===== config.mk =====
export PLATFORM = asap7
export DESIGN_NAME = i2c_req_arbiter_flat
export DESIGN_NICKNAME = d
export VERILOG_FILES = /design/src/rtl/i2c_req_arbiter_if.sv /design/src/rtl/i2c_req_arbiter.sv /design/src/flat_wrapper.sv
export SDC_FILE = /design/constraint.sdc
export NUM_CORES = 1
export LEC_CHECK = 0
export BUFFER_PORTS_ARGS = -buffer_cell BUFx3_ASAP7_75t_R
export CELL_PAD_IN_SITES_DETAIL_PLACEMENT = 0
export CELL_PAD_IN_SITES_GLOBAL_PLACEMENT = 2
export CORE_MARGIN = 2
export CORE_UTILIZATION = 30
export CORNER = TC
export DETAILED_ROUTE_END_ITERATION = 10
export PLACE_DENSITY_LB_ADDON = 0.1
export SYNTH_ARGS = -nofsm -noshare
export SYNTH_HDL_FRONTEND = slang
export SYNTH_SLANG_ARGS = --single-unit

===== constraint.sdc =====
# times in ps, capacitances in fF
create_clock -name clk -period 410 [get_ports clk]
set_input_delay 82 -clock clk [delete_from_list [all_inputs] [get_ports clk]]
set_output_delay 82 -clock clk [all_outputs]
set_load 1 [all_outputs]

===== src/rtl/i2c_req_arbiter_if.sv =====
// Bundle of every signal crossing the arbiter boundary: the requester side
// (req/command in, grant/done/response out) and the i2c_master command port.
//
// Handshakes:
//   requester : req is a level; the requester holds req and its command until
//               its done bit pulses for one cycle with rsp_* valid. grant is
//               high from the issue cycle through the done cycle.
//   master    : m_start is a one-cycle pulse with m_addr/m_rw/m_wdata stable
//               until completion; m_done is a one-cycle pulse with m_rdata and
//               m_nack valid in that same cycle. m_busy high blocks a new issue.
//
// slave modport  : the arbiter's view.
// master modport : the environment's view (requesters plus the i2c_master).
interface i2c_req_arbiter_if #(
    parameter int NUM_REQ = 4
);
    logic [NUM_REQ-1:0]   req;
    logic [NUM_REQ*7-1:0] req_addr;
    logic [NUM_REQ-1:0]   req_rw;
    logic [NUM_REQ*8-1:0] req_wdata;
    logic [NUM_REQ-1:0]   grant;
    logic [NUM_REQ-1:0]   done;
    logic [7:0]           rsp_rdata;
    logic                 rsp_nack;
    logic                 rsp_timeout;
    logic                 busy;
    logic                 m_start;
    logic [6:0]           m_addr;
    logic                 m_rw;
    logic [7:0]           m_wdata;
    logic                 m_busy;
    logic                 m_done;
    logic [7:0]           m_rdata;
    logic                 m_nack;
    // Current arbiter state, for debug visibility only.
    logic [1:0]           dbg_state;

    modport slave (
        input  req, req_addr, req_rw, req_wdata,
        input  m_busy, m_done, m_rdata, m_nack,
        output grant, done, rsp_rdata, rsp_nack, rsp_timeout, busy,
        output m_start, m_addr, m_rw, m_wdata, dbg_state
    );

    modport master (
        output req, req_addr, req_rw, req_wdata,
        output m_busy, m_done, m_rdata, m_nack,
        input  grant, done, rsp_rdata, rsp_nack, rsp_timeout, busy,
        input  m_start, m_addr, m_rw, m_wdata, dbg_state
    );
endinterface


===== src/rtl/i2c_req_arbiter.sv =====
// Round-robin arbiter sharing one i2c_master command port between NUM_REQ
// requesters. The winner's command is latched, a start pulse is issued, and
// the master's completion (or a watchdog abort) is returned to the winner.
module i2c_req_arbiter #(
    parameter int NUM_REQ = 4,
    parameter int TIMEOUT = 1024
) (
    input  logic            clk,
    input  logic            reset,
    i2c_req_arbiter_if.slave bus
);
    localparam int IW = (NUM_REQ > 1) ? $clog2(NUM_REQ) : 1;
    localparam int CW = $clog2(TIMEOUT + 1);
    // The counter reads 0 in the first WAIT cycle; the cycle in which it holds
    // TIMEOUT-2 is the one where its incremented value reaches TIMEOUT-1, so the
    // done pulse lands TIMEOUT cycles after the issue cycle.
    localparam logic [CW-1:0] CNT_LAST = CW'(TIMEOUT - 2);
    localparam logic [IW-1:0] PTR_INIT = IW'(NUM_REQ - 1);

    typedef enum logic [1:0] {
        ST_IDLE  = 2'd0,
        ST_ISSUE = 2'd1,
        ST_WAIT  = 2'd2,
        ST_DONE  = 2'd3
    } state_t;

    state_t         state;
    state_t         state_nxt;

    logic [IW-1:0]  ptr;
    logic [IW-1:0]  win;
    logic [CW-1:0]  cnt;

    logic [6:0]     cmd_addr;
    logic           cmd_rw;
    logic [7:0]     cmd_wdata;

    logic [7:0]     rsp_rdata_q;
    logic           rsp_nack_q;
    logic           rsp_timeout_q;

    logic           hi_valid;
    logic           lo_valid;
    logic [IW-1:0]  hi_idx;
    logic [IW-1:0]  lo_idx;
    logic           pick_valid;
    logic [IW-1:0]  pick_idx;

    logic [6:0]     sel_addr;
    logic           sel_rw;
    logic [7:0]     sel_wdata;

    logic           take;
    logic           wait_expired;

    logic [NUM_REQ-1:0] grant_v;
    logic [NUM_REQ-1:0] done_v;

    // Round-robin pick: lowest requesting index above ptr, else lowest at or below ptr.
    always_comb begin
        hi_valid = 1'b0;
        lo_valid = 1'b0;
        hi_idx   = '0;
        lo_idx   = '0;
        for (int i = 0; i < NUM_REQ; i++) begin
            if (bus.req[i]) begin
                if (IW'(i) > ptr) begin
                    if (!hi_valid) begin
                        hi_valid = 1'b1;
                        hi_idx   = IW'(i);
                    end
                end else if (!lo_valid) begin
                    lo_valid = 1'b1;
                    lo_idx   = IW'(i);
                end
            end
        end
        pick_valid = hi_valid | lo_valid;
        pick_idx   = hi_valid ? hi_idx : lo_idx;
    end

    // Select the picked requester's command fields out of the packed buses.
    always_comb begin
        sel_addr  = '0;
        sel_rw    = 1'b0;
        sel_wdata = '0;
        for (int i = 0; i < NUM_REQ; i++) begin
            if (pick_idx == IW'(i)) begin
                sel_addr  = bus.req_addr[7*i +: 7];
                sel_rw    = bus.req_rw[i];
                sel_wdata = bus.req_wdata[8*i +: 8];
            end
        end
    end

    // A new transaction is only taken while the master reports idle.
    assign take         = (state == ST_IDLE) && pick_valid && !bus.m_busy;
    assign wait_expired = (cnt == CNT_LAST);

    // State register.
    always_ff @(posedge clk) begin
        if (reset) begin
            state <= ST_IDLE;
        end else begin
            state <= state_nxt;
        end
    end

    // Next-state logic; m_done takes precedence over the watchdog in WAIT.
    always_comb begin
        state_nxt = state;
        case (state)
            ST_IDLE:  if (take) state_nxt = ST_ISSUE;
            ST_ISSUE: state_nxt = ST_WAIT;
            ST_WAIT:  if (bus.m_done || wait_expired) state_nxt = ST_DONE;
            ST_DONE:  state_nxt = ST_IDLE;
            default:  state_nxt = ST_IDLE;
        endcase
    end

    // Latch the winner and its command when leaving IDLE; advance ptr on completion.
    always_ff @(posedge clk) begin
        if (reset) begin
            ptr       <= PTR_INIT;
            win       <= '0;
            cmd_addr  <= '0;
            cmd_rw    <= 1'b0;
            cmd_wdata <= '0;
        end else begin
            if (take) begin
                win       <= pick_idx;
                cmd_addr  <= sel_addr;
                cmd_rw    <= sel_rw;
                cmd_wdata <= sel_wdata;
            end
            if (state == ST_DONE) begin
                ptr <= win;
            end
        end
    end

    // Watchdog counter: cleared on issue, counts every WAIT cycle.
    always_ff @(posedge clk) begin
        if (reset) begin
            cnt <= '0;
        end else if (state == ST_ISSUE) begin
            cnt <= '0;
        end else if (state == ST_WAIT) begin
            cnt <= cnt + 1'b1;
        end
    end

    // Response capture at the end of WAIT; held unchanged at all other times.
    always_ff @(posedge clk) begin
        if (reset) begin
            rsp_rdata_q   <= '0;
            rsp_nack_q    <= 1'b0;
            rsp_timeout_q <= 1'b0;
        end else if (state == ST_WAIT) begin
            if (bus.m_done) begin
                rsp_rdata_q   <= bus.m_rdata;
                rsp_nack_q    <= bus.m_nack;
                rsp_timeout_q <= 1'b0;
            end else if (wait_expired) begin
                rsp_rdata_q   <= '0;
                rsp_nack_q    <= 1'b0;
                rsp_timeout_q <= 1'b1;
            end
        end
    end

    // One-hot grant from ISSUE through DONE, one-hot done in DONE only.
    always_comb begin
        grant_v = '0;
        done_v  = '0;
        if (state != ST_IDLE) begin
            grant_v[win] = 1'b1;
        end
        if (state == ST_DONE) begin
            done_v[win] = 1'b1;
        end
    end

    assign bus.grant       = grant_v;
    assign bus.done        = done_v;
    assign bus.rsp_rdata   = rsp_rdata_q;
    assign bus.rsp_nack    = rsp_nack_q;
    assign bus.rsp_timeout = rsp_timeout_q;
    assign bus.busy        = (state != ST_IDLE);
    assign bus.m_start     = (state == ST_ISSUE);
    assign bus.m_addr      = cmd_addr;
    assign bus.m_rw        = cmd_rw;
    assign bus.m_wdata     = cmd_wdata;
    assign bus.dbg_state   = state;
endmodule


===== src/flat_wrapper.sv =====
// flat-port wrapper written by rule: the top's interface ports become plain ports
module i2c_req_arbiter_flat 
#(
    parameter int NUM_REQ = 4,
    parameter int TIMEOUT = 1024
)
  (clk, reset, bus_req, bus_req_addr, bus_req_rw, bus_req_wdata, bus_m_busy, bus_m_done, bus_m_rdata, bus_m_nack, bus_grant, bus_done, bus_rsp_rdata, bus_rsp_nack, bus_rsp_timeout, bus_busy, bus_m_start, bus_m_addr, bus_m_rw, bus_m_wdata, bus_dbg_state);
  i2c_req_arbiter_if #(.NUM_REQ(NUM_REQ)) bus_i ();
  input  logic clk;
  input  logic reset;
  input wire logic [$bits(bus_i.req)-1:0] bus_req;
  input wire logic [$bits(bus_i.req_addr)-1:0] bus_req_addr;
  input wire logic [$bits(bus_i.req_rw)-1:0] bus_req_rw;
  input wire logic [$bits(bus_i.req_wdata)-1:0] bus_req_wdata;
  input wire logic [$bits(bus_i.m_busy)-1:0] bus_m_busy;
  input wire logic [$bits(bus_i.m_done)-1:0] bus_m_done;
  input wire logic [$bits(bus_i.m_rdata)-1:0] bus_m_rdata;
  input wire logic [$bits(bus_i.m_nack)-1:0] bus_m_nack;
  output wire logic [$bits(bus_i.grant)-1:0] bus_grant;
  output wire logic [$bits(bus_i.done)-1:0] bus_done;
  output wire logic [$bits(bus_i.rsp_rdata)-1:0] bus_rsp_rdata;
  output wire logic [$bits(bus_i.rsp_nack)-1:0] bus_rsp_nack;
  output wire logic [$bits(bus_i.rsp_timeout)-1:0] bus_rsp_timeout;
  output wire logic [$bits(bus_i.busy)-1:0] bus_busy;
  output wire logic [$bits(bus_i.m_start)-1:0] bus_m_start;
  output wire logic [$bits(bus_i.m_addr)-1:0] bus_m_addr;
  output wire logic [$bits(bus_i.m_rw)-1:0] bus_m_rw;
  output wire logic [$bits(bus_i.m_wdata)-1:0] bus_m_wdata;
  output wire logic [$bits(bus_i.dbg_state)-1:0] bus_dbg_state;
  assign bus_i.req = bus_req;
  assign bus_i.req_addr = bus_req_addr;
  assign bus_i.req_rw = bus_req_rw;
  assign bus_i.req_wdata = bus_req_wdata;
  assign bus_i.m_busy = bus_m_busy;
  assign bus_i.m_done = bus_m_done;
  assign bus_i.m_rdata = bus_m_rdata;
  assign bus_i.m_nack = bus_m_nack;
  assign bus_grant = bus_i.grant;
  assign bus_done = bus_i.done;
  assign bus_rsp_rdata = bus_i.rsp_rdata;
  assign bus_rsp_nack = bus_i.rsp_nack;
  assign bus_rsp_timeout = bus_i.rsp_timeout;
  assign bus_busy = bus_i.busy;
  assign bus_m_start = bus_i.m_start;
  assign bus_m_addr = bus_i.m_addr;
  assign bus_m_rw = bus_i.m_rw;
  assign bus_m_wdata = bus_i.m_wdata;
  assign bus_dbg_state = bus_i.dbg_state;
  i2c_req_arbiter #(.NUM_REQ(NUM_REQ), .TIMEOUT(TIMEOUT)) u_core (.clk(clk), .reset(reset), .bus(bus_i));
endmodule

# Yosys cells after proc, flatten, opt, wreduce, memory -nomap -nowiden
# Index checks and enable logic that the tools add are counted.
# word_totals
register_bits,43
in_bits,81
out_inout_bits,38
wordCells,94
# classes
addsub,1
order_cmp,5
n_eq_ne,9
n_mux,56
bitwise_logic,1
n_reduce_logical,12
# ops
cell,n
8-bit two-way mux,6
2-bit two-way mux,18
7-bit two-way mux,4
1-bit two-way mux,24
11-bit by 1-bit adder with 11-bit output (second input constant),1
11-bit by 10-bit == test with 1-bit output (second input constant),1
2-bit == test (second input constant),4
4-bit two-way mux,2
2-bit case mux with 4 select lines,1
2-bit by 1-bit == test with 1-bit output (second input constant),2
2-bit greater-than comparator (first input constant),2
2-bit zero test,2
2-bit by 1-bit != test with 1-bit output (second input constant),2
2-bit AND reduction,2
2-bit nonzero test,2
1-bit logical AND,3
2-bit by 3-bit less-than comparator with 1-bit output (second input constant),1
1-bit demux with 2-bit select,1
2-bit by 1-bit greater-or-equal comparator with 1-bit output (second input constant),1
1-bit by 2-bit greater-than comparator with 1-bit output (first input constant),1
2-bit OR reduction,1
1-bit zero test,1
1-bit logical OR,1
1-bit OR,1

# Depth between registers and ports, before layout
# Gate-level depths: netlist of the first run.
# depth
depth_word,16
mapped_depth,8
depth_no_buf,6

# Least setup slack after synthesis of the first run
# No wires, ideal clock.
# synth_timing
kind,input -> register
startpoint,input port bus_req[1]
endpoint,register u_core.cmd_wdata[2] (netlist: u_core.bus.m_wdata[2])
setup_time_ps,6.8
arrival_ps,314.5
required_time_ps,403.2
setup_slack_ps,88.7
cell_stages,8
path_buffers,2
cell_sequence,BUFx3 INVx1 AO21x1 BUFx2 OA211x2 AO21x1 AO222x2 OA211x2
# synth_between
elab_chain_cells,13
word_cells_on_any_way,36
classes_between,eq/ne (3); mux (29); bitwise (1); reduce/logical (3)
# synth_lines
element,line_no,source
start: declaration,flat_wrapper.sv:11,input wire logic [$bits(bus_i.req)-1:0] bus_req;
2-bit two-way mux / 1-bit two-way mux (equally long branches),i2c_req_arbiter.sv:66,if (bus.req[i]) begin
"2-bit two-way mux, on equally long branches","i2c_req_arbiter.sv:72, i2c_req_arbiter.sv:68",
2-bit two-way mux,i2c_req_arbiter.sv:67,if (IW'(i) > ptr) begin
2-bit two-way mux,i2c_req_arbiter.sv:66,
"2-bit two-way mux, on equally long branches","i2c_req_arbiter.sv:72, i2c_req_arbiter.sv:68",
2-bit two-way mux,i2c_req_arbiter.sv:67,
2-bit two-way mux,i2c_req_arbiter.sv:66,
2-bit two-way mux,i2c_req_arbiter.sv:79,pick_idx = hi_valid ? hi_idx : lo_idx;
2-bit zero test,i2c_req_arbiter.sv:88,if (pick_idx == IW'(i)) begin
8-bit two-way mux (4 in a row),i2c_req_arbiter.sv:88,
end signal: assignment,i2c_req_arbiter.sv:134,cmd_wdata <= sel_wdata;
end: declaration,i2c_req_arbiter.sv:36,logic [7:0] cmd_wdata;
# Parallel ways exist; a longest one is shown, timed or not.
# A chain may end at the register's enable or synchronous reset.

# Final worst setup path of the first run
# layout_timing
startpoint,register u_core.ptr[0]
endpoint,register u_core.cmd_wdata[0] (netlist: u_core.bus.m_wdata[0])
# layout_between
elab_chain_cells,15
word_cells_on_any_way,43
classes_between,order compare (3); eq/ne (3); mux (33); bitwise (1); reduce/logical (3)
# layout_lines
element,line_no,source
start: declaration,i2c_req_arbiter.sv:30,logic [IW-1:0] ptr;
start signal: assignment,i2c_req_arbiter.sv:137,ptr <= win;
1-bit by 2-bit greater-than comparator with 1-bit output,i2c_req_arbiter.sv:67,
2-bit two-way mux / 1-bit two-way mux (equally long branches),i2c_req_arbiter.sv:67,
2-bit two-way mux / 1-bit two-way mux (equally long branches),i2c_req_arbiter.sv:66,
"2-bit two-way mux, on equally long branches","i2c_req_arbiter.sv:72, i2c_req_arbiter.sv:68",
2-bit two-way mux,i2c_req_arbiter.sv:67,
2-bit two-way mux,i2c_req_arbiter.sv:66,
"2-bit two-way mux, on equally long branches","i2c_req_arbiter.sv:72, i2c_req_arbiter.sv:68",
2-bit two-way mux,i2c_req_arbiter.sv:67,
2-bit two-way mux,i2c_req_arbiter.sv:66,
2-bit two-way mux,i2c_req_arbiter.sv:79,
2-bit zero test,i2c_req_arbiter.sv:88,
8-bit two-way mux (4 in a row),i2c_req_arbiter.sv:88,
# Parallel ways exist; a longest one is shown, timed or not.

==> out/results.txt, run 1 <==
Drt drc -> 0
Filler cell count -> 654
Mapped cell area -> 38.14 um^2
Synth Net Count -> 394
Commonest non-fill, non-tap cell in the layout -> BUFx3
NumNets Final -> 499
Cts hold-fix bufs -> 0
Row count -> 41
Slew @ Worst Pin -> 139.9 ps
Vias per Instance -> 6.501
Grt ovf -> 0
Drt first pass iters -> 4
Worst-Skew Late Latency -> 56 ps
Routed length on M4 -> 186 um
Area leader, netlist -> DFFHQNx1
Clock Path Buffers -> 2
Worst VDD drop -> 2.376 mV
Setup Buffers After CTS -> 0
FF+latch count, synth -> 43
Maximum clock frequency -> 2917 MHz
WL final -> 1072 um
CP arrival -> 393 ps
Hold WC Path Type -> in -> reg
Critical path class -> reg -> reg
Core area -> 123.7 um^2
DR WL/cell -> 2.148 um
Die Y -> 15.28 um
Final Skew -> 2.992 ps
Area of the die -> 233.3 um^2
Syn avg cell area -> 0.1219 um^2
Count of final hold-check violations -> 0
H-tree depth -> 2
Commonest non-fill, non-tap cells in the layout -> BUFx3 (121), DFFHQNx1 (43), INVx1 (41)
RSZ-0062 raised after global routing -> no
M4 Resource Use GR -> 0.05107
Final TNS setup -> 0 ps
Diode count -> 0
Share of post-route cells with drive strength above 1 -> 0.5060
Clock buffer count from CTS -> 5
Area grow syn2layout -> 30.12%
Fin. max-slew vios -> 0
Share of the synthesized area in the top cell type -> 0.3287
M2 Use GR -> 0.1069
Status -> finished, final reports clean
Initial Utilization -> 0.3082
Antenna Nets Post-Route -> 0
Critical Path Start Type -> register
M2 wire length -> 397 um
Tot Pwr -> 301.2 uW
Clock-pin slew on the worst setup and hold paths -> 23 ps
Placer Congestion -> 0.5340
Register area share after synthesis -> 0.3287
Leak -> 0.04668 uW
Fin crit period -> 342.8 ps
CTS tree -> done
Gr busiest metal -> M2
PD cells -> 6068 nW/um^2
First-pass GRT wire length -> 1595 um
Vias in the first global route -> 3040
Synth warn -> 1
Starting DRT DRC Count -> 65
Largest net degree at the start of global routing -> 38
Clock Sinks -> 43
Detail Route M3 WL -> 423 um
Final worst-path cycle share -> 0.8360
Data required, critical path -> 461 ps
HPWL Detailed -> 887.8 um
I/O Pins -> 119
Critical Path End Type -> register
Final setup vio count -> 0
Post-CTS sizing -> 0
Yosys cell types -> 28
IO Port Bufs -> 118
M3 Use GR -> 0.08900
Die W -> 15.28 um
CTS root buffer -> BUFx4
Top cells by area, synth -> DFFHQNx1 (33%), OA211x2 (11%), NAND2x1 (8.5%)
Crit path max fanout -> 17
Max-cap check violation count -> 0
Cells after Synth -> 313
Total track usage -> 0.05407
Vias -> 3244
Rel. slew slack -> 0.5629
## cells by family (layout without fill, tap and decap cells)
family / Yosys count / after routing / share of synthesized area
XOR/XNOR: 3 / 3 / 0.01261
AND/OR/NAND/NOR: 98 / 98 / 0.2301
AO/OA/AOI/OAI: 104 / 104 / 0.3253
flip-flops: 43 / 43 / 0.3287
buffers and inverters: 65 / 169 / 0.1032
## power breakdown
group	switching (uW)	total [uW]	leakage, uW	internal (uW)
logic	40.0	95.3	0.0365	55.2
registers	8.34	144	0.00955	136
clock network	36.8	61.4	0.000665	24.7
## cells in the mapped netlist, drive strengths merged
cell,instances
AND2,10
BUF,23
AO21,25
AO221,1
OR2,3
OA31,1
DFFHQN,43
INV,42
AOI211,1
OAI21,6
XNOR2,1
OR4,6
OA21,14
AND3,16
OR5,1
NAND2,37
AO32,2
OA211,36
AOI221,1
AO222,16
OR3,8
AOI21,1
XOR2,2
NOR2,17
## worst max-delay path: stages (launching register included)
cell and delay, ps:
DFFHQNx1 86, AND2x2 35, OA31x2 45, OAI21x1 54, AO21x1 37, AO222x2 42, OA211x2 32
## state kept, by name (all words and copies together), names as in the netlist
| name | count |
|---|---|
| u_core.cnt | 11 |
| u_core.bus.m_wdata | 8 |
| u_core.bus.rsp_rdata | 8 |
| u_core.bus.m_addr | 7 |
| u_core.bus.dbg_state | 2 |
| u_core.ptr | 2 |
| u_core.win | 2 |
| u_core.bus.m_rw | 1 |
| u_core.bus.rsp_nack | 1 |
| u_core.bus.rsp_timeout | 1 |
## per-stage QoR
stage / instance area [um^2] / util / cells / hold WS, ps / setup WS [ps]
5_1_grt: 49.63 / 0.4011 / 499 / 52.54 / 57.14
3_5_place_dp: 49.05 / 0.3964 / 493 / 67.79 / 54.93
3_3_place_gp: 49.05 / 0.3964 / 493 / 67.94 / 55.85
2_1_floorplan: 38.14 / - / 313 / 65.68 / 88.70
4_1_cts: 49.63 / 0.4011 / 499 / 51.76 / 69.29
6_report: 49.63 / 0.4011 / 499 / 53.30 / 67.23
## routing by layer
metal | part of all wire | up-vias
M7 | 0 | -
M6 | 0 | 0
M5 | 0.060 | 0
M4 | 0.17 | 59
M3 | 0.39 | 221
M2 | 0.37 | 1646
M1 | - | 1318
## path summary, 6_finish.rpt
path	start	endpoint	slack [ps]	depth (start not counted)
worst max-delay path	u_core.ptr[0]	u_core.bus.m_wdata[0]	67	6
worst min-delay path	reset	u_core.cnt[0]	53	2
worst max register to register	u_core.ptr[0]	u_core.bus.m_wdata[0]	67	6
worst min register to register	u_core.bus.rsp_timeout	u_core.bus.rsp_timeout	68	2
## final cells by class
cell class / count / area, um^2 / share of cell area
clock buffers: 6 / 0.5832 / 0.01175
inverters: 42 / 1.866 / 0.03760
multi-input cells: 205 / 21.67 / 0.4365
flip-flops and latches: 43 / 12.54 / 0.2526
well taps: 82 / 2.391 / 0.04818
repair buffers: 121 / 10.59 / 0.2133
Power figures use the tool's default switching activity.
==> run 2, diff against run 1 <==
==> constraint.sdc (replaced) <==
# times in ps, capacitances in fF
create_clock -name clk -period 330 [get_ports clk]
set_input_delay 66 -clock clk [delete_from_list [all_inputs] [get_ports clk]]
set_output_delay 66 -clock clk [all_outputs]
set_load 1 [all_outputs]
==> run 2 against run 1 <==
  * Fmax rose by 11%
  * Sequential power rose by 23%
  * First-iteration DRC count rose by 49%
  * Clock power rose by 47%
  * Largest cell class unchanged
  * Final area rose by 2.8%
  * Global-route usage rose by 0.19 points
  * Via count fell by 0.28%
  * Flip-flop and latch count did not move
  * Routed wire length rose by 1.1%
  * Count of clock-buffer cells in the layout rose by 2
  * Highest routed layer unchanged
  * Register-to-register slack got worse by 45 ps
==> out/results.txt, run 2 (same netlist as run 1, synthesis figures left out) <==
Antenna Nets Post-Route -> 0 (unchanged)
Crit path launch -> u_core.ptr[0] (unchanged)
Diode count -> 0 (unchanged)
Hold WC Path Type -> in -> reg (unchanged)
Drt drc -> 0 (unchanged)
Vias in the first global route -> 3112 (was 3040)
Worst VDD drop -> 4.257 mV (was 2.376 mV)
Commonest non-fill, non-tap cells in the layout -> BUFx3 (131), DFFHQNx1 (43), INVx1 (41) (was BUFx3 (121), DFFHQNx1 (43), INVx1 (41))
Cts hold-fix bufs -> 0 (unchanged)
DR WL/cell -> 2.113 um (was 2.148 um)
Drt first pass iters -> 4 (unchanged)
R2r setup slk -> 22 ps (was 67 ps)
Core area -> 123.7 um^2 (unchanged)
Clock Sinks -> 43 (unchanged)
NumNets Final -> 511 (was 499)
Status -> finished, final reports clean (unchanged)
Vias -> 3235 (was 3244)
Final Skew -> 2.709 ps (was 2.992 ps)
Clock-pin slew on the worst setup and hold paths -> 24 ps (was 23 ps)
Placer Congestion -> 0.5340 (unchanged)
Setup Buffers After CTS -> 0 (unchanged)
Filler cell count -> 702 (was 654)
Critical Path Start Type -> register (unchanged)
WL final -> 1084 um (was 1072 um)
Count of final hold-check violations -> 0 (unchanged)
IO Port Bufs -> 118 (unchanged)
CTS tree -> done (unchanged)
Data required, critical path -> 383 ps (was 461 ps)
Area grow syn2layout -> 33.79% (was 30.12%)
RSZ-0062 raised after global routing -> no (unchanged)
Die Y -> 15.28 um (unchanged)
Final worst-path cycle share -> 0.9327 (was 0.8360)
Final setup vio count -> 0 (unchanged)
Detail Route M3 WL -> 428 um (was 423 um)
Fin. max-slew vios -> 0 (unchanged)
Max-cap check violation count -> 0 (unchanged)
Worst-Skew Late Latency -> 56 ps (about the same)
Starting DRT DRC Count -> 97 (was 65)
CP arrival -> 361 ps (was 393 ps)
Register area -> 12.54 um^2 (unchanged)
I/O Pins -> 119 (unchanged)
Largest net degree at the start of global routing -> 38 (unchanged)
Routed length on M4 -> 195 um (was 186 um)
Total track usage -> 0.05599 (was 0.05407)
Clock Path Buffers -> 2 (unchanged)
Largest register FFs -> 11 (unchanged)
Critical path class -> reg -> reg (unchanged)
H-tree depth -> 2 (unchanged)
Maximum clock frequency -> 3249 MHz (was 2917 MHz)
Grt ovf -> 0 (unchanged)
Largest register by flop count -> u_core.cnt (unchanged)
Final non-filler cell area -> 51.03 um^2 (was 49.63 um^2)
Die W -> 15.28 um (unchanged)
Post-CTS sizing -> 0 (unchanged)
Rel. slew slack -> 0.5651 (was 0.5629)
M2 wire length -> 406 um (was 397 um)
Fin crit period -> 307.8 ps (was 342.8 ps)
Area of the die -> 233.3 um^2 (unchanged)
Multi-input logic area -> 21.67 um^2 (unchanged)
Clock buffer count from CTS -> 5 (unchanged)
Share of post-route cells with drive strength above 1 -> 0.5220 (was 0.5060)
Vias per Instance -> 6.306 (was 6.501)
HP Start -> reset (unchanged)
CTS root buffer -> BUFx4 (unchanged)
Critical Path End Type -> register (unchanged)
DP Area -> 50.21 um^2 (was 49.05 um^2)
First-pass GRT wire length -> 1666 um (was 1595 um)
Crit path max fanout -> 14 (was 17)
Commonest non-fill, non-tap cell in the layout -> BUFx3 (unchanged)
Row count -> 41 (unchanged)
HPWL Detailed -> 903.8 um (was 887.8 um)
Slew @ Worst Pin -> 139.2 ps (was 139.9 ps)
PD cells -> 7698 nW/um^2 (was 6068 nW/um^2)
FF-to-FF Start -> u_core.ptr[0] (unchanged)
Leak -> 0.04905 uW (was 0.04668 uW)
Final TNS setup -> 0 ps (unchanged)
Initial Utilization -> 0.3082 (unchanged)
==> run 2: cell types whose count changed in the layout (fill, tap and decap cells not counted), sizes merged <==
cell  before  now
BUF      127  141
==> run 2: layer usage <==
layer	vias to the layer above	share of wire	global-route usage
M1	1344	-	-
M2	1603	0.37	0.1152
M3	225	0.39	0.09239
M4	63	0.18	0.05107
M5	0	0.049	0.02084
M6	0	0	0
M7	-	0	0
==> run 2: final cells by class <==
cell class / instances / share of cell area
inverter: 42 / 0.03657
tap: 82 / 0.04686
sequential: 43 / 0.2457
multi-input combinational: 205 / 0.4246
clock buffer: 8 / 0.01600
timing repair buffer: 133 / 0.2303
==> run 2: through the flow <==
stage	cells	hold WS (ps)	utilization	total power [uW]	setup WS (ps)
2_1_floorplan	313	61.69	-	262.4	21.88
3_3_place_gp	505	67.68	0.4058	311.1	13.69
3_5_place_dp	505	68.61	0.4058	310.9	15.85
4_1_cts	513	35.36	0.4124	397.8	22.00
5_1_grt	513	36.38	0.4124	407.6	11.45
6_report	513	37.64	0.4124	392.8	22.20
==> run 2: critical path: stages, from the launching register on <==
cell and delay (ps):
DFFHQNx1 73, INVx1 26, AO21x1 36, BUFx3 33, OA211x2 36, AO21x1 24, AO222x2 41, OA211x2 32
==> run 2: path summary, 6_finish.rpt <==
path	to	depth (start not counted)
hold reg to reg	u_core.cnt[7]	2
hold / removal	u_core.cnt[0]	2
setup reg to reg	u_core.bus.m_wdata[3]	7
setup / recovery	u_core.bus.m_wdata[3]	7
==> run 2: power breakdown <==
part | total [uW] | switching, uW | internal, uW
combinational | 125 | 52.9 | 72.3
sequential | 177 | 8.32 | 169
clock | 90.2 | 48.8 | 41.5
==> run 3, diff against run 2 <==
--- a/config.mk
+++ b/config.mk
@@ -12,7 +12,7 @@
 export CORE_UTILIZATION = 30
 export CORNER = TC
 export DETAILED_ROUTE_END_ITERATION = 10
-export PLACE_DENSITY_LB_ADDON = 0.1
+export PLACE_DENSITY = 0.88
 export SYNTH_ARGS = -nofsm -noshare
 export SYNTH_HDL_FRONTEND = slang
 export SYNTH_SLANG_ARGS = --single-unit
==> run 3 against run 2 <==
  * Count of clock-buffer cells in the layout did not move
  * First-iteration DRC count decreased by 30%
  * Via count down 0.77%
  * Final area hardly changed
  * Critical path depth stayed put
  * Die area unchanged
  * Critical endpoint is now u_core.bus.m_wdata[1]
  * Largest cell class unchanged
==> out/results.txt, run 3 (same netlist as run 1, synthesis figures left out) <==
Diode count -> 0 (unchanged)
Tot Pwr -> 423.5 uW (was 392.8 uW)
Setup Buffers After CTS -> 0 (unchanged)
Post-Place Setup Slack -> 7.994 ps (was 15.85 ps)
Multi-input logic area -> 21.67 um^2 (unchanged)
Logic gate share of total power -> 0.292 (was 0.319)
I/O Pins -> 119 (unchanged)
Max-cap check violation count -> 0 (unchanged)
Final setup margin -> 21.83 ps (was 22.20 ps)
Total track usage -> 0.05353 (was 0.05599)
Vias in the first global route -> 3091 (was 3112)
Antenna Nets Post-Route -> 0 (unchanged)
Post-placement cell count -> 500 (was 505)
Worst flop-to-flop path endpoint -> u_core.bus.m_wdata[1] (was u_core.bus.m_wdata[3])
Maximum clock frequency -> 3245 MHz (was 3249 MHz)
Fin. max-slew vios -> 0 (unchanged)
Fin cells -> 508 (was 513)
Row count -> 41 (unchanged)
R2r setup slk -> 22 ps (about the same)
Final worst-path cycle share -> 0.9339 (was 0.9327)
Clock-pin slew on the worst setup and hold paths -> 25 ps (was 24 ps)
CTS tree -> done (unchanged)
Share of post-route cells with drive strength above 1 -> 0.5164 (was 0.5220)
Commonest non-fill, non-tap cells in the layout -> BUFx3 (126), DFFHQNx1 (43), INVx1 (41) (was BUFx3 (131), DFFHQNx1 (43), INVx1 (41))
Crit path launch -> u_core.ptr[1] (was u_core.ptr[0])
Post-CTS sizing -> 0 (unchanged)
Clock Sinks -> 43 (unchanged)
CP arrival -> 361 ps (about the same)
P_int -> 313.1 uW (was 282.8 uW)
Count of final hold-check violations -> 0 (unchanged)
Crit path max fanout -> 17 (was 14)
First-pass GRT wire length -> 1610 um (was 1666 um)
Vias per Instance -> 6.319 (was 6.306)
Fin crit period -> 308.2 ps (was 307.8 ps)
Clk network pwr share -> 0.290 (was 0.230)
FF-to-FF Start -> u_core.ptr[1] (was u_core.ptr[0])
Hold WC Path Type -> in -> reg (unchanged)
Leak -> 0.04911 uW (was 0.04905 uW)
Final setup vio count -> 0 (unchanged)
Largest net degree at the start of global routing -> 38 (unchanged)
H-tree depth -> 2 (unchanged)
Die W -> 15.28 um (unchanged)
HPWL Detailed -> 862.5 um (was 903.8 um)
Cts hold-fix bufs -> 0 (unchanged)
Critical path class -> reg -> reg (unchanged)
Critical Path Start Type -> register (unchanged)
Drt first pass iters -> 3 (was 4)
WL final -> 1035 um (was 1084 um)
Largest register FFs -> 11 (unchanged)
Starting DRT DRC Count -> 68 (was 97)
End of the critical path -> u_core.bus.m_wdata[1] (was u_core.bus.m_wdata[3])
Placer Congestion -> 0.5256 (was 0.5340)
Final non-filler cell area -> 51.00 um^2 (was 51.03 um^2)
DP Area -> 49.78 um^2 (was 50.21 um^2)
Vias -> 3210 (was 3235)
NetSw -> 110.4 uW (was 110.0 uW)
Switching share of total power -> 0.2606 (was 0.2800)
Flop pwr share -> 0.418 (was 0.451)
Area grow syn2layout -> 33.72% (was 33.79%)
Clock buffer count from CTS -> 5 (unchanged)
Commonest non-fill, non-tap cell in the layout -> BUFx3 (unchanged)
Data required, critical path -> 383 ps (about the same)
IO Port Bufs -> 118 (unchanged)
CTS root buffer -> BUFx4 (unchanged)
Hold depth -> 2 (unchanged)
Area of the die -> 233.3 um^2 (unchanged)
RSZ-0062 raised after global routing -> no (unchanged)
Largest register by flop count -> u_core.cnt (unchanged)
Worst-Skew Late Latency -> 57 ps (was 56 ps)
Worst VDD drop -> 5.841 mV (was 4.257 mV)
Register area -> 12.54 um^2 (unchanged)
Clock Path Buffers -> 2 (unchanged)
Worst-case reg-to-reg path depth -> 7 (unchanged)
NumNets Final -> 506 (was 511)
DR WL/cell -> 2.037 um (was 2.113 um)
Final TNS setup -> 0 ps (unchanged)
Drt drc -> 0 (unchanged)
Critical Path End Type -> register (unchanged)
Initial Utilization -> 0.3082 (unchanged)
Slew @ Worst Pin -> 138.7 ps (was 139.2 ps)
Rel. slew slack -> 0.5664 (was 0.5651)
Grt ovf -> 0 (unchanged)
PD cells -> 8304 nW/um^2 (was 7698 nW/um^2)
Die Y -> 15.28 um (unchanged)
Final Skew -> 3.073 ps (was 2.709 ps)
Status -> finished, final reports clean (unchanged)
Core area -> 123.7 um^2 (unchanged)
Filler cell count -> 627 (was 702)
[run 3: changes by cell type in the layout (fill, tap and decap cells not counted), sizes merged]
cell	before	now
BUF	141	136
[run 3: area by class of cell]
cell class,count,share of cell area
Clock buffer,8,0.02401
Inverter,42,0.03659
Timing Repair Buffer,128,0.2218
Sequential cell,43,0.2459
Multi-Input combinational cell,205,0.4248
Tap cell,82,0.04688
[run 3: worst min-delay path by stage]
stage                                       from                 endpoint
after CTS                                  reset            u_core.cnt[0]
after detailed placement           u_core.cnt[7]            u_core.cnt[7]
final                                      reset            u_core.cnt[0]
after global routing                       reset            u_core.cnt[0]
after floorplan                            reset  u_core.bus.dbg_state[0]
after global placement    u_core.bus.rsp_timeout   u_core.bus.rsp_timeout
[run 3: power groups by stage]
stage	Sequential, uW	Clock, uW	Combinational, uW
detailed placement	184	0	125
CTS	177	125	125
floorplan	181	0	81.1
global placement	184	0	125
finish	177	123	123
global route	178	130	130
[run 3: per-stage QoR]
stage	hold slack, ps	utilization
global route	36.53	0.4122
floorplan	61.69	-
detailed placement	68.36	0.4023
CTS	36.29	0.4122
global placement	67.94	0.4023
finish	37.00	0.4122
[run 3: worst max-delay path: stages, from the launching register on]
cell and delay (ps):
DFFHQNx1 68, INVx1 38, AND2x2 48, OAI21x1 20
BUFx6f 28, AO21x1 24, AO222x2 41, OA211x2 32
[run 3: metal layers]
layer	vias up	wire (um)	global-route usage
M7	-	0	0
M6	0	0	0
M5	0	74	0.02649
M4	57	155	0.03980
M3	210	405	0.08809
M2	1609	400	0.1128
M1	1334	-	-
